--- config.mk ---
export PLATFORM = asap7
export DESIGN_NAME = instr_encoder
export DESIGN_NICKNAME = d
export VERILOG_FILES = /design/src/rtl/legv8_pkg.sv /design/src/rtl/instr_pack.sv /design/src/rtl/instr_encoder.sv
export SDC_FILE = /design/constraint.sdc
export NUM_CORES = 1
export LEC_CHECK = 0
export BUFFER_PORTS_ARGS = -buffer_cell BUFx2_ASAP7_75t_R
export CORE_UTILIZATION = 25
export CORNER = BC
export CTS_CLUSTER_DIAMETER = 5
export DETAILED_ROUTE_END_ITERATION = 10
export PLACE_DENSITY = 0.54
export SYNTH_ARGS = -nofsm -noshare
export SYNTH_HDL_FRONTEND = slang
export SYNTH_HIERARCHICAL = 1
export SYNTH_MINIMUM_KEEP_SIZE = 0
export SYNTH_SLANG_ARGS = --single-unit
--- constraint.sdc ---
# times in ps, capacitances in fF
create_clock -name clk -period 260 [get_ports clk]
set_clock_uncertainty 20 [all_clocks]
set_input_delay 26 -clock clk [delete_from_list [all_inputs] [get_ports clk]]
set_output_delay 26 -clock clk [all_outputs]
set_load 2 [all_outputs]
--- src/rtl/legv8_pkg.sv ---
// Shared LEGv8 definitions: request formats, opcodes, error codes and
// immediate range limits used by the decoder and the program loader.
package legv8_pkg;

  typedef enum logic [1:0] {
    FMT_LDUR = 2'b00,
    FMT_STUR = 2'b01,
    FMT_CBZ  = 2'b10,
    FMT_RSVD = 2'b11
  } fmt_e;

  typedef enum logic [1:0] {
    ST_IDLE = 2'b00,
    ST_RUN  = 2'b01,
    ST_DONE = 2'b10,
    ST_FULL = 2'b11
  } enc_state_e;

  localparam logic [10:0] OPC_LDUR = 11'b111_1100_0010;
  localparam logic [10:0] OPC_STUR = 11'b111_1100_0000;
  localparam logic [7:0]  OPC_CBZ  = 8'b1011_0100;

  localparam logic [1:0] ERR_NONE  = 2'b00;
  localparam logic [1:0] ERR_RANGE = 2'b01;
  localparam logic [1:0] ERR_ALIGN = 2'b10;
  localparam logic [1:0] ERR_FMT   = 2'b11;

  // D-format carries a 9-bit signed byte offset.
  localparam logic signed [63:0] D_IMM_MIN   = -64'sd256;
  localparam logic signed [63:0] D_IMM_MAX   = 64'sd255;
  // CBZ carries a 19-bit signed word offset, so byte offsets are multiples of 4.
  localparam logic signed [63:0] CBZ_IMM_MIN = -64'sd1048576;
  localparam logic signed [63:0] CBZ_IMM_MAX = 64'sd1048572;

endpackage

--- src/rtl/instr_pack.sv ---
// Combinational packer: turns one symbolic request into a LEGv8 word and
// reports whether the immediate survives a round trip through signext.
module instr_pack
  import legv8_pkg::*;
(
  input  logic [1:0]         fmt,
  input  logic [4:0]         rt,
  input  logic [4:0]         rn,
  input  logic signed [63:0] imm,
  output logic [31:0]        word,
  output logic               ok,
  output logic [1:0]         code
);

  // Encode and range-check; fmt is checked first, then alignment, then range.
  always_comb begin
    word = '0;
    ok   = 1'b0;
    code = ERR_NONE;
    case (fmt)
      FMT_LDUR, FMT_STUR: begin
        word = {(fmt == FMT_LDUR) ? OPC_LDUR : OPC_STUR, imm[8:0], 2'b00, rn, rt};
        if (imm >= D_IMM_MIN && imm <= D_IMM_MAX) ok = 1'b1;
        else                                      code = ERR_RANGE;
      end
      FMT_CBZ: begin
        word = {OPC_CBZ, imm[20:2], rt};
        if (imm[1:0] != 2'b00)                              code = ERR_ALIGN;
        else if (imm >= CBZ_IMM_MIN && imm <= CBZ_IMM_MAX) ok = 1'b1;
        else                                                code = ERR_RANGE;
      end
      default: code = ERR_FMT;
    endcase
  end

endmodule

--- src/rtl/instr_encoder.sv ---
// Program loader: accepts symbolic LDUR/STUR/CBZ requests, packs them and
// writes the words into instruction memory at an auto-incrementing address.
module instr_encoder
  import legv8_pkg::*;
#(
  parameter int ADDR_W = 6
) (
  input  logic                clk,
  input  logic                reset,
  input  logic                start,
  input  logic                in_valid,
  output logic                in_ready,
  input  logic [1:0]          in_fmt,
  input  logic [4:0]          in_rt,
  input  logic [4:0]          in_rn,
  input  logic signed [63:0]  in_imm,
  input  logic                in_last,
  output logic                imem_we,
  output logic [ADDR_W-1:0]   imem_addr,
  output logic [31:0]         imem_wdata,
  output logic                err,
  output logic [1:0]          err_code,
  output logic [7:0]          err_count,
  output logic [ADDR_W:0]     words,
  output logic                done,
  output logic                full
);

  function automatic logic [7:0] sat_inc8(input logic [7:0] v);
    return (v == 8'hFF) ? v : v + 8'd1;
  endfunction

  enc_state_e        state_q, state_d;
  logic              stall;
  logic              accept;
  logic              term;
  logic              last_slot;
  logic [ADDR_W-1:0] pend_addr;

  logic [31:0]       pk_word;
  logic              pk_ok;
  logic [1:0]        pk_code;

  logic              vld_p1;
  logic              err_p1;
  logic [31:0]       wdata_p1;
  logic [ADDR_W-1:0] addr_p1;
  logic [ADDR_W:0]   words_p1;
  logic [1:0]        code_p1;
  logic [7:0]        ecnt_p1;

  instr_pack u_pack (
    .fmt  (in_fmt),
    .rt   (in_rt),
    .rn   (in_rn),
    .imm  (in_imm),
    .word (pk_word),
    .ok   (pk_ok),
    .code (pk_code)
  );

  // The address a newly accepted beat will write, accounting for the
  // increment still pending from the write currently on the strobe.
  always_comb begin
    pend_addr = addr_p1 + (vld_p1 ? ADDR_W'(1) : '0);
    last_slot = (pend_addr == {ADDR_W{1'b1}});
    accept    = in_valid && in_ready;
    term      = accept && (in_last || (pk_ok && last_slot));
  end

  // State register.
  always_ff @(posedge clk) begin
    if (reset) state_q <= ST_IDLE;
    else       state_q <= state_d;
  end

  // Next state: start wins everywhere; last outranks the final address.
  always_comb begin
    state_d = state_q;
    if (start) begin
      state_d = ST_RUN;
    end else if (state_q == ST_RUN && accept) begin
      if (in_last)                state_d = ST_DONE;
      else if (pk_ok && last_slot) state_d = ST_FULL;
    end
  end

  // Stall flag blocks intake for the cycle after a terminal beat.
  always_ff @(posedge clk) begin
    if (reset || start) stall <= 1'b0;
    else                stall <= term;
  end

  // Stage p1: registered write/error strobe plus address and counters.
  always_ff @(posedge clk) begin
    if (reset) begin
      vld_p1   <= 1'b0;
      err_p1   <= 1'b0;
      wdata_p1 <= '0;
      addr_p1  <= '0;
      words_p1 <= '0;
      code_p1  <= ERR_NONE;
      ecnt_p1  <= '0;
    end else if (start) begin
      vld_p1   <= 1'b0;
      err_p1   <= 1'b0;
      addr_p1  <= '0;
      words_p1 <= '0;
      code_p1  <= ERR_NONE;
      ecnt_p1  <= '0;
    end else begin
      vld_p1 <= accept && pk_ok;
      err_p1 <= accept && !pk_ok;
      if (accept && pk_ok) wdata_p1 <= pk_word;
      if (vld_p1) begin
        words_p1 <= words_p1 + (ADDR_W+1)'(1);
        if (addr_p1 != {ADDR_W{1'b1}}) addr_p1 <= addr_p1 + ADDR_W'(1);
      end
      if (accept && !pk_ok) begin
        code_p1 <= pk_code;
        ecnt_p1 <= sat_inc8(ecnt_p1);
      end
    end
  end

  assign in_ready   = (state_q == ST_RUN) && !stall;
  assign imem_we    = vld_p1;
  assign imem_addr  = addr_p1;
  assign imem_wdata = wdata_p1;
  assign err        = err_p1;
  assign err_code   = code_p1;
  assign err_count  = ecnt_p1;
  assign words      = words_p1;
  assign done       = (state_q == ST_DONE);
  assign full       = (state_q == ST_FULL);

endmodule

Word-level counts from Yosys, hierarchy flattened
Index checks and enable logic that the tools add are counted.
{ "op_classes": {"add_sub_neg": 4, "n_lt_le_gt_ge": 4, "eq_ne": 8, "mux": 15, "bitwise_logic": 2, "reduce_logical": 25} }
{ "ops": {"columns": ["cell", "count"], "rows": [
  ["64-bit by 21-bit greater-or-equal comparator with 1-bit output, second input constant", 1],
  ["64-bit by 9-bit greater-or-equal comparator with 1-bit output, second input constant", 1],
  ["64-bit by 21-bit less-or-equal comparator with 1-bit output, second input constant", 1],
  ["64-bit by 9-bit less-or-equal comparator with 1-bit output, second input constant", 1],
  ["32-bit one-hot mux with 2 select lines", 1],
  ["2-bit AND reduction", 5],
  ["1-bit logical AND", 9],
  ["8-bit by 1-bit adder with 8-bit output, second input constant", 1],
  ["8-bit == test, second input constant", 1],
  ["1-bit 2-to-1 mux", 8],
  ["2-bit 2-to-1 mux", 4],
  ["7-bit by 1-bit adder with 7-bit output, second input constant", 1],
  ["6-bit by 1-bit adder with 6-bit output", 1],
  ["6-bit by 1-bit adder with 6-bit output, second input constant", 1],
  ["2-bit == test, second input constant", 3],
  ["6-bit == test, second input constant", 1],
  ["6-bit != test, second input constant", 1],
  ["2-bit nonzero test", 3],
  ["2-bit by 1-bit == test with 1-bit output, second input constant", 2],
  ["2-bit one-hot mux with 2 select lines", 1],
  ["2-bit OR reduction", 2],
  ["3-bit nonzero test", 1],
  ["1-bit zero test", 2],
  ["2-bit zero test", 1],
  ["3 further kinds", 5]
]} }
{ "word_totals": {"regBits": 60, "input_bits": 81, "out_inout_bits": 60, "elab_cells": 68} }

Longest topological paths before layout
Gate-level depths: netlist of run 1.
{ "depth": {"ltp_word": 10, "mapped_depth": 11, "ltp_nobuf": 9} }

By module
Netlist of run 1, hierarchy kept.
{ "by_module_without_submodules": {"columns": ["module", "instances", "cells_each", "area_each_um2", "seq_area_each_um2"], "rows": [
  ["instr_encoder", 1, 297, 37.558, 17.496],
  ["instr_pack", 1, 91, 8.981, 0.000]
]} }

Least setup slack after synthesis of run 1
Ideal clock, no wire load.
{ "synth_path": {"kind": "input port to flip-flop", "start": "input port in_imm[21]", "end": "register wdata_p1[28], in the netlist imem_wdata[28]", "setup_time_ps": 15.2, "arrival_ps": 256.1, "t_required_ps": 224.8, "path_slack_ps": -31.3, "cell_stages": 11, "n_path_buf": 2, "cell_sequence": "OR4x1 > OR4x1 > OR4x1 > OR3x1 > OAI21x1 > INVx1 > OR5x1 > BUFx3 > BUFx3 > NAND2x1 > OA211x2"} }
{ "synth_via": {"elab_chain_len": 7, "word_cells_on_any_way": 12, "cone_classes": "4 x order compare; 4 x mux; 4 x reduce/logical"} }
{ "synth_rtl": {"columns": ["item", "line_no", "text"], "rows": [
  ["from (decl)", "instr_encoder.sv:16", "input logic signed [63:0] in_imm,"],
  ["64-bit by 21-bit greater-or-equal comparator with 1-bit output or 64-bit by 21-bit less-or-equal comparator with 1-bit output (tied branches)", "instr_pack.sv:29", "else if (imm >= CBZ_IMM_MIN && imm <= CBZ_IMM_MAX) ok = 1'b1;"],
  ["1-bit logical AND", "instr_pack.sv:29", null],
  ["1-bit 2-to-1 mux", "instr_pack.sv:29", null],
  ["1-bit 2-to-1 mux", "instr_pack.sv:28", "if (imm[1:0] != 2'b00) code = ERR_ALIGN;"],
  ["1-bit one-hot mux with 2 select lines *", "instr_pack.sv:20", "case (fmt)"],
  ["via pk_ok", "instr_encoder.sv:41", "logic pk_ok;"],
  ["1-bit logical AND *", "instr_encoder.sv:114", "if (accept && pk_ok) wdata_p1 <= pk_word;"],
  ["2-bit AND reduction (no source line) *", null, null],
  ["to (signal assigned)", "instr_encoder.sv:114", null],
  ["to (decl)", "instr_encoder.sv:46", "logic [31:0] wdata_p1;"]
]} }
Mark *: on every way through the listed nets, which the timed path passes. The rest lies on a longest branch.
A chain may end at the register's enable or synchronous reset.

Final worst setup path of run 1
{ "layout_path": {"start": "input port in_imm[11]", "end": "register wdata_p1[0], in the netlist imem_wdata[0]"} }
The elaborated chain is that of the path after synthesis.

==> results.cfg, run 1 <==
[outcome]
status = finished clean

[die]
floorplan.initialDensity = 0.253
core_sq_um = 184
floorplan.die_area_sq_um = 245
die_y_microns = 15.6
rows = 50
width_of_the_chip_microns = 15.6
io_pins = 141

[pwr]
fin_total_pwr_uw = 766
switching_share = 0.245
cell_internal_power_uw = 579
p_leak_uw = 0.0413
highest_ir_drop_seen_on_vdd_mv = 2.57
power_frac_clock = 0.422
p_switching_uw = 188
part_of_the_total_power_dissipated_in_combinational_logic = 0.122
p_per_area_nw_per_um2 = 11800
share_seq_of_total_power = 0.456

[detailed_routing]
drtAntennaViolNets = 0
dr.pass1.iters = 4
avgViaCountPerCell = 6.13
detailroute.via_count = 4178
drc = 0
initialDrtViolationCount = 85
avgRoutedWirePerCell_microns = 1.82
routed_wl_mm = 1.24

[timing]
final_hold_viol_count = 0
clock.fmax_mhz = 3890
fin_hold_ws_ps = 3.11
layout_worst_path_cycle_share = 0.987
setup_viol_count_final = 0
grt_setup_unrepaired = no
setup_total_negative_slack_ps = 0
max_slew_margin = 0.585
maxSlewViolCount = 0
least_margin_pin_slew_ps = 133
layout_min_cycle_time_ps = 257

[yosys]
yosys-top-cells-area = DFFHQNx1 38%, OA211x2 10%, NAND2x1 8.1%
synth-xor-area-share = 0.0138
ys_warn_count = 33
synth_compound_gate_area_share = 0.195
share_of_yosys_cell_area_claimed_by_the_top_area_cell_type = 0.376
synthAdderAreaFrac = 0
synth_cell_type_count = 29
syn_area_per_cell_sq_um = 0.120
synth.cell_area_sq_um = 46.5
dominant_combinational_cell_family_by_area_after_synthesis = simple AND/OR/NAND/NOR gates
simple_gate_portion_of_the_synthesized_area = 0.310
ys_ff_latch = 60
synth_cells = 388
ys_seq_area_frac = 0.376
cell_type_with_the_largest_total_area_after_synthesis = DFFHQNx1

[global_routing]
grt_pass1_wl_mm = 1.97
remaining_global_route_overflow = 0
grt_start_max_net_pins = 33
grt_use_m4 = 0.0272
global_route.usage.total = 0.0628
via_count_of_the_first_global_routing_pass = 4278
globalRoutem2Util = 0.134
grtUsagem3 = 0.118
grt_busiest_layer = M2

[worst_setup_path]
worstPathBufferInverterCount = 4
critPathTopFamily = simple AND/OR/NAND/NOR gates
crit_required_ps = 277
startpoint_type = primary input
critPathArrivalTime_ps = 274
critical-path-max-stage-delay_ps = 47
critical_path.endpoint_type = register
rrSetupSlack_ps = 57
worstReg2RegStart = state_q[1]
crit_type = primary input to register
critical_path.cell_chain = BUFx2 -> BUFx2 -> OR4x1 -> OR3x1 -> OR4x1 -> OR3x1 -> OAI21x1 -> INVx1 -> OR5x2 -> BUFx6f -> NAND2x1 -> OA211x2
crit_slowest_cell = OR5x2
worst_r2r_path_depth = 5
rr_endpoint = imem_wdata[0]
path_max_fanout = 20

[cts]
cts_tree = done
cts.repair_timing.setup_buffer_count = 0
cts.htree.levels = 3
clock_latency_ps = 46
post_cts.resized_instances = 0
clkTransAtPathRegs_ps = 16
tritoncts.num_buffers = 9
number_of_buffers_inserted_for_hold_repair_after_clock_tree_synthesis = 27
clock_sinks = 60
clock_tree.root_cell = BUFx4
cts.path.max_buffers = 2

[finish]
design.final.nets = 658
layout.cells.most_common_list = 168 x BUFx2, 68 x INVx1, 60 x DFFHQNx1
final_cells = 682
syn_to_final_growth_pct = 39.9
drive_gt1_frac = 0.493
multiInputGateArea_sq_um = 24.2
insertedDiodeCount = 0
fillCellCount = 924
commonest_non_fill_non_tap_cell_in_the_layout = BUFx2
sequential_cell_area_sq_um = 17.5

[worst_hold_path]
min_delay_worst_type = primary input to register
hp-start = in_last
min_delay_path_depth = 4
hold-path-endpoint = state_q[1]

[place]
place.detailed.instances = 638
placement.io_buffers = 140
place.gp.congestion = 0.554
dp.final_hpwl_microns = 992

[job]
cap_viol_max_count = 0
per-stage QoR:
stage	cell area, sq um	worst slack (ps)	utilization
CTS	65.0	6.24	0.354
global placement	61.0	-42.2	0.332
finish	65.1	3.26	0.354
detailed placement	61.0	-44.1	0.332
global route	65.1	0.200	0.354
floorplan	47.2	-22.3	-
tightest hold or removal path: stages:
cell	delay (ps)
BUFx2	11
BUFx2	14
AO21x1	15
OA21x2	16
synth_stat cells:
library cell  number
NOR2x1            10
OR4x1             24
NAND2x1           43
AND3x2             1
OR5x1              4
XOR2x2             2
AND2x2            15
OA21x2             2
TIELOx1            1
AND3x1            21
AO21x1             5
AOI21x1            5
OAI21x1            6
BUFx2             19
OR3x1             13
BUFx3              4
INVx1             68
AO31x2             1
OA211x2           41
DFFHQNx1          60
OR2x2              4
BUFx6f             1
AND4x1            14
XNOR2x2            2
AND5x1             5
AOI211x1           1
OR5x2              1
AO22x1            14
AO32x1             1
per-layer routing:
metal	part of all wire	vias to the layer above	wire length, microns
M1	-	1726	-
M2	0.40	2135	501
M3	0.45	235	553
M4	0.089	80	110
M5	0.058	2	72
M6	0	0	0
M7	0	-	0
how the worst max path moves through the flow:
stage,startpoint,to,slack [ps],depth (start not counted)
3_5_place_dp,in_imm[55],imem_wdata[0],-44,11
6_report,in_imm[11],imem_wdata[0],3,12
5_1_grt,in_imm[11],imem_wdata[0],0.2,12
4_1_cts,in_imm[11],imem_wdata[0],6,12
3_3_place_gp,in_imm[55],imem_wdata[0],-42,11
2_1_floorplan,in_imm[57],imem_wdata[28],-22,11
flip-flops by register name (all words and copies together) (netlist names):
name,cells
err,1
err_code,2
err_count,8
imem_addr,6
imem_wdata,32
imem_we,1
stall,1
state_q,2
words,7
area by class of cell:
type	instances	share of cell area
clock inverters	4	0.00493
clock buffers	12	0.0262
inverters	68	0.0457
well taps	100	0.0448
multi-input cells	235	0.371
tie cells	2	0.00134
flip-flops and latches	60	0.269
repair buffers	201	0.237
cell families (layout without fill, tap and decap cells):
| group | after synthesis | count (layout) |
|---|---|---|
| and+or+nand+nor | 155 | 155 |
| xor gates and xnor gates | 4 | 4 |
| AOI/OAI and AO/OA | 76 | 76 |
| DFF | 60 | 60 |
| other | 1 | 2 |
| buffers and inverters | 92 | 285 |
power by group through the flow:
stage / Sequential (uW) / Combinational (uW) / Clock, uW
global placement: 363 / 82.4 / 0
global route: 349 / 97.8 / 340
CTS: 350 / 93.5 / 328
floorplan: 362 / 35.3 / 0
detailed placement: 363 / 83.4 / 0
finish: 350 / 93.5 / 323
Power figures use the tool's default switching activity.
==> run 2, diff against run 1 <==
CORE_ASPECT_RATIO = 1.5   (was unset)
==> run 2 against run 1 <==
Compared with the run above: via count up 0.31%; worst hold slack got worse by 0.48 ps; setup slack improved by 3.5 ps; sequential power barely moved; die area increased by 0.47%; core utilization grew 0.80 points; clock-buffer cell count is 3 higher; fmax grew 1.4%; clock power rose by 7.4%; critical endpoint is now imem_wdata[7].
==> results.cfg, run 2 (synthesis gave the netlist of run 1 again) <==
[timing]
final_hold_viol_count = 0
setup_viol_count_final = 0
maxSlewViolCount = 0
fin_ws_ps = 6.77
layout_min_cycle_time_ps = 253
least_margin_pin_slew_ps = 126
clock.fmax_mhz = 3950
max_slew_margin = 0.607
setup_total_negative_slack_ps = 0
layout_worst_path_cycle_share = 0.974
grt_setup_unrepaired = yes
fin_hold_ws_ps = 2.63

[place]
placement.io_buffers = 140
pre_cts_ws_ps = -44.0
dp.final_hpwl_mm = 1.00
place.gp.congestion = 0.556

[worst_hold_path]
min_delay_path_depth = 5
min_delay_worst_type = primary input to register

[detailed_routing]
detailroute.via_count = 4191
routed_wl_mm = 1.24
drtAntennaViolNets = 0
dr.pass1.iters = 4
avgRoutedWirePerCell_microns = 1.76
initialDrtViolationCount = 68
drc = 0
avgViaCountPerCell = 5.94

[cts]
tritoncts.num_buffers = 9
clock_tree.root_cell = BUFx4
cts.htree.levels = 3
cts_tree = done
cts.repair_timing.setup_buffer_count = 0
clkTransAtPathRegs_ps = 16
cts.path.max_buffers = 2
clock_latency_ps = 46
clock_sinks = 60

[worst_setup_path]
worst_r2r_path_depth = 5
startpoint_type = primary input
crit_type = primary input to register
crit_slowest_cell = OR5x2
path_max_fanout = 29
critical_path.cell_chain = BUFx2 -> BUFx2 -> OR4x1 -> OR3x1 -> OR4x1 -> OR3x1 -> OAI21x1 -> INVx1 -> OR5x2 -> BUFx12f -> NAND2x1 -> OA211x2
critPathArrivalTime_ps = 271
critical-path-max-stage-delay_ps = 43
critical_path.endpoint_type = register
crit_required_ps = 278

[finish]
fillCellCount = 928
number_of_flip_flops_in_the_largest_register = 32
insertedDiodeCount = 0
commonest_non_fill_non_tap_cell_in_the_layout = BUFx2
design.final.nets = 659
layout.cells.most_common_list = 172 x BUFx2, 68 x INVx1, 60 x DFFHQNx1
syn_to_final_growth_pct = 41.9
drive_gt1_frac = 0.494

[die]
rows = 61
floorplan.initialDensity = 0.255
floorplan.die_area_sq_um = 246
core_sq_um = 182
die_y_microns = 18.7
width_of_the_chip_microns = 13.1
io_pins = 141

[pwr]
fin_total_pwr_uw = 791
p_leak_uw = 0.0418
highest_ir_drop_seen_on_vdd_mv = 5.26
p_per_area_nw_per_um2 = 12000

[global_routing]
via_count_of_the_first_global_routing_pass = 4260
global_route.usage.total = 0.0624
grt_pass1_wl_mm = 2.00
remaining_global_route_overflow = 0
grt_start_max_net_pins = 33

[job]
cap_viol_max_count = 0

[outcome]
status = finished clean
## run 2: changes by cell type in the layout (fill, tap and decap cells not counted)
cell and change:
BUFx12 +1, BUFx12f +2, BUFx2 +4, BUFx4f +1, BUFx6f -4, INVx3 -2
INVx5 -1
## run 2: report_power, final
part	total, uW	internal, uW	switching (uW)
combinational	93.7	53.7	40.0
clock	347	210	137
sequential	350	348	1.57
total	791	612	178
## run 2: final cells by class
cell class              count  area (sq um)  share of cell area
clock buffers              15          2.13              0.0322
multi-input cells         235          24.2               0.366
repair buffers            202          15.6               0.236
tie cells                   2        0.0875             0.00132
flip-flops and latches     60          17.5               0.265
clock inverters             1        0.0729             0.00110
well taps                 122          3.56              0.0539
inverters                  68          2.97              0.0450
## run 2: worst max-delay path, delay by kind of cell
family                 cells  cell delay, ps
buffers and inverters      4              55
AO/OA/AOI/OAI              2              28
AND/OR/NAND/NOR            6             152
## run 2: through the flow
step | utilization | area (sq um) | std cells
floorplan | - | 47.2 | 389
global placement | 0.337 | 61.4 | 658
detailed placement | 0.337 | 61.4 | 658
CTS | 0.361 | 65.8 | 705
global route | 0.362 | 66.1 | 705
finish | 0.362 | 66.1 | 705
## run 2: worst paths after layout
path,from,endpoint,slack (ps)
max,in_imm[11],imem_wdata[7],7
min,start,state_q[0],3
max reg2reg,state_q[1],imem_wdata[7],57
min reg2reg,err_count[7],err_count[7],19
## run 2: what timing repair did
item | in CTS | in global routing
hold buffers | 31 | 0
resized for setup | 0 | 4
endpoints found under the setup margin | 0 | 21
endpoints found under the hold margin | 23 | 0
## run 2: metal layers
layer	routed length, microns	vias up	global-route usage
M5	66	0	0.0244
M2	435	2136	0.118
M4	145	74	0.0362
M3	593	253	0.127
M6	0	0	0
M7	0	-	0
M1	-	1728	-
==> run 3, diff against run 2 <==
PLACE_DENSITY = 0.55   (was 0.54)
SYNTH_HIERARCHICAL = unset   (was 1)
SYNTH_MINIMUM_KEEP_SIZE = unset   (was 0)
==> run 3 against run 2 <==
Compared with the run above: cell area decreased by 11%; routed wire length fell by 10%; non-clock buffer count is 5 higher.
==> results.cfg, run 3 <==
[detailed_routing]
initialDrtViolationCount = 118
routed_wl_mm = 1.12
avgViaCountPerCell = 5.79
avgRoutedWirePerCell_microns = 1.74
routed-wl-m3_microns = 557
detailroute.via_count = 3698
drtAntennaViolNets = 0
route.layer.m2.wl_microns = 377
drc = 0
m4WireLength_microns = 121
dr.pass1.iters = 5

[pwr]
cell_internal_power_uw = 465
power_frac_clock = 0.348
p_per_area_nw_per_um2 = 10400
switching_share = 0.241
p_leak_uw = 0.0380
highest_ir_drop_seen_on_vdd_mv = 3.74
part_of_the_total_power_dissipated_in_combinational_logic = 0.132
share_seq_of_total_power = 0.520
p_switching_uw = 148

[yosys]
share_of_yosys_cell_area_claimed_by_the_top_area_cell_type = 0.400
ys_ff_latch = 55
ys_warn_count = 1
synth.cell_area_sq_um = 40.1
yosysMostFrequentCell = INVx1
synth_cells = 327
synth_cell_type_count = 27
yosys-top-cells-area = DFFHQNx1 40%, AND3x1 7.4%, INVx1 6.8%
ys_seq_area_frac = 0.400
syn_area_per_cell_sq_um = 0.123
async_reset_ff_frac = 0
cell_type_with_the_largest_total_area_after_synthesis = DFFHQNx1
synthTopCellsByCount = 62 x INVx1, 55 x DFFHQNx1, 34 x AND3x1
synth-main-ff-cell = DFFHQNx1

[die]
floorplan.initialDensity = 0.253
floorplan.die_area_sq_um = 216
io_pins = 141
width_of_the_chip_microns = 12.3
core_sq_um = 159
rows = 57
die_y_microns = 17.5

[worst_setup_path]
critical_path.cell_chain = OR4x1 -> OR3x1 -> OR3x1 -> AND2x2 -> AND3x1 -> XNOR2x2 -> AND2x2
critical-path-max-stage-delay_ps = 45
startpoint_type = register
rr_endpoint = err_count[0]
worst_r2r_path_depth = 7
worstPathBufferInverterCount = 0
path_max_fanout = 7
critical_path.endpoint_type = register
crit_slowest_cell = DFFHQNx1
crit_type = register to register
worstReg2RegStart = err_count[2]
critPathArrivalTime_ps = 264
rrSetupSlack_ps = 15
critPathTopFamily = simple AND/OR/NAND/NOR gates
crit_required_ps = 279

[timing]
least_margin_pin_slew_ps = 118
layout_worst_path_cycle_share = 0.943
layout_min_cycle_time_ps = 245
max_slew_margin = 0.630
clock.fmax_mhz = 4080
final_hold_viol_count = 0
fin_hold_ws_ps = 2.31
maxSlewViolCount = 0
fin_ws_ps = 14.8
setup_viol_count_final = 0
grt_setup_unrepaired = no

[finish]
design.final.nets = 605
number_of_flip_flops_in_the_largest_register = 27
commonest_non_fill_non_tap_cell_in_the_layout = BUFx2
insertedDiodeCount = 0
syn_to_final_growth_pct = 46.8
drive_gt1_frac = 0.510
layout.cells.most_common_list = 187 x BUFx2, 62 x INVx1, 55 x DFFHQNx1

[global_routing]
grt_pass1_wl_mm = 1.79
via_count_of_the_first_global_routing_pass = 3801
grt_start_max_net_pins = 26
remaining_global_route_overflow = 0
global_route.usage.total = 0.0636

[worst_hold_path]
hp-start = start
min_delay_worst_type = primary input to register
min_delay_path_depth = 5
hold-path-endpoint = state_q[0]

[place]
dp.final_hpwl_microns = 912
placement.io_buffers = 138
pre_cts_ws_ps = -12.4
place.gp.congestion = 0.585

[cts]
clock_tree.root_cell = BUFx4
cts.repair_timing.setup_buffer_count = 0
cts.path.max_buffers = 2
clock_sinks = 55
clkTransAtPathRegs_ps = 24
post_cts.resized_instances = 0
cts_tree = done
cts.htree.levels = 2
clock_latency_ps = 46
tritoncts.num_buffers = 5

[outcome]
status = finished clean

[job]
cap_viol_max_count = 0
run 3: changes by cell type in the layout (fill, tap and decap cells not counted), moves of 6 or more:
cell     before  now
AO221x1       0   14
INVx1        68   62
AO22x1       14    0
OR2x2         4   10
BUFx3        28   15
BUFx2       172  187
AO21x1        5   12
OR4x1        24   10
NAND2x1      43   10
OA211x2      41   19
AND3x1       21   34
run 3: worst max-delay path by stage:
stage / start / end / slack [ps] / cells after the start
6_report: err_count[2] / err_count[0] / 15 / 7
3_3_place_gp: in_imm[60] / err_count[0] / -11 / 10
5_1_grt: err_count[2] / err_count[0] / 8 / 7
4_1_cts: err_count[2] / err_count[0] / 15 / 7
2_1_floorplan: in_imm[35] / imem_wdata[14] / -3 / 9
3_5_place_dp: in_imm[60] / err_count[0] / -12 / 10
run 3: tightest hold or removal path, cell delays in order:
cell and delay [ps]:
BUFx2 11, BUFx2 14, INVx1 9, AOI21x1 8
BUFx2 12
run 3: routing by layer:
metal | part of all wire | vias up | global-route usage
M7 | 0 | - | 0
M6 | 0 | 0 | 0
M5 | 0.052 | 0 | 0.0214
M4 | 0.11 | 69 | 0.0331
M3 | 0.50 | 233 | 0.138
M2 | 0.34 | 1858 | 0.117
M1 | - | 1538 | -
run 3: power by group through the flow:
stage / logic, uW / clock network (uW) / registers, uW
after floorplan: 25.6 / 0 / 332
after global placement: 66.6 / 0 / 332
after detailed placement: 67.5 / 0 / 332
after CTS: 81.2 / 216 / 319
after global routing: 84.9 / 224 / 319
final: 81.1 / 213 / 319
run 3: repair_timing:
action	in CTS	in global routing
setup endpoints to repair	0	0
hold endpoints to repair	31	0
hold buffers	49	0
run 3: cell families after synthesis:
family	Yosys count	share of synthesized area
other cells	1	0.00109
simple gates	122	0.287
buf+inv	80	0.102
flops	55	0.400
xor+xnor	6	0.0240
compound gates	63	0.186
run 3: layout make-up:
| cell class | instances | area [sq um] |
|---|---|---|
| tap | 114 | 3.32 |
| tie | 2 | 0.0875 |
| multi-input combinational | 191 | 19.9 |
| fill | 815 | 99.9 |
| clock inverter | 1 | 0.117 |
| timing repair buffer | 207 | 15.7 |
| inverter | 62 | 2.71 |
| sequential | 55 | 16.0 |
| clock buffer | 7 | 0.977 |
run 3: per-stage QoR:
stage / std cells / total power, uW / instance area (sq um) / utilization / TNS [ps]
floorplan: 328 / 358 / 40.1 / - / -11.5
CTS: 639 / 616 / 58.8 / 0.371 / 0
finish: 639 / 613 / 58.8 / 0.371 / 0
detailed placement: 582 / 399 / 54.2 / 0.341 / -257
global placement: 582 / 399 / 54.2 / 0.341 / -183
global route: 639 / 628 / 58.8 / 0.371 / 0
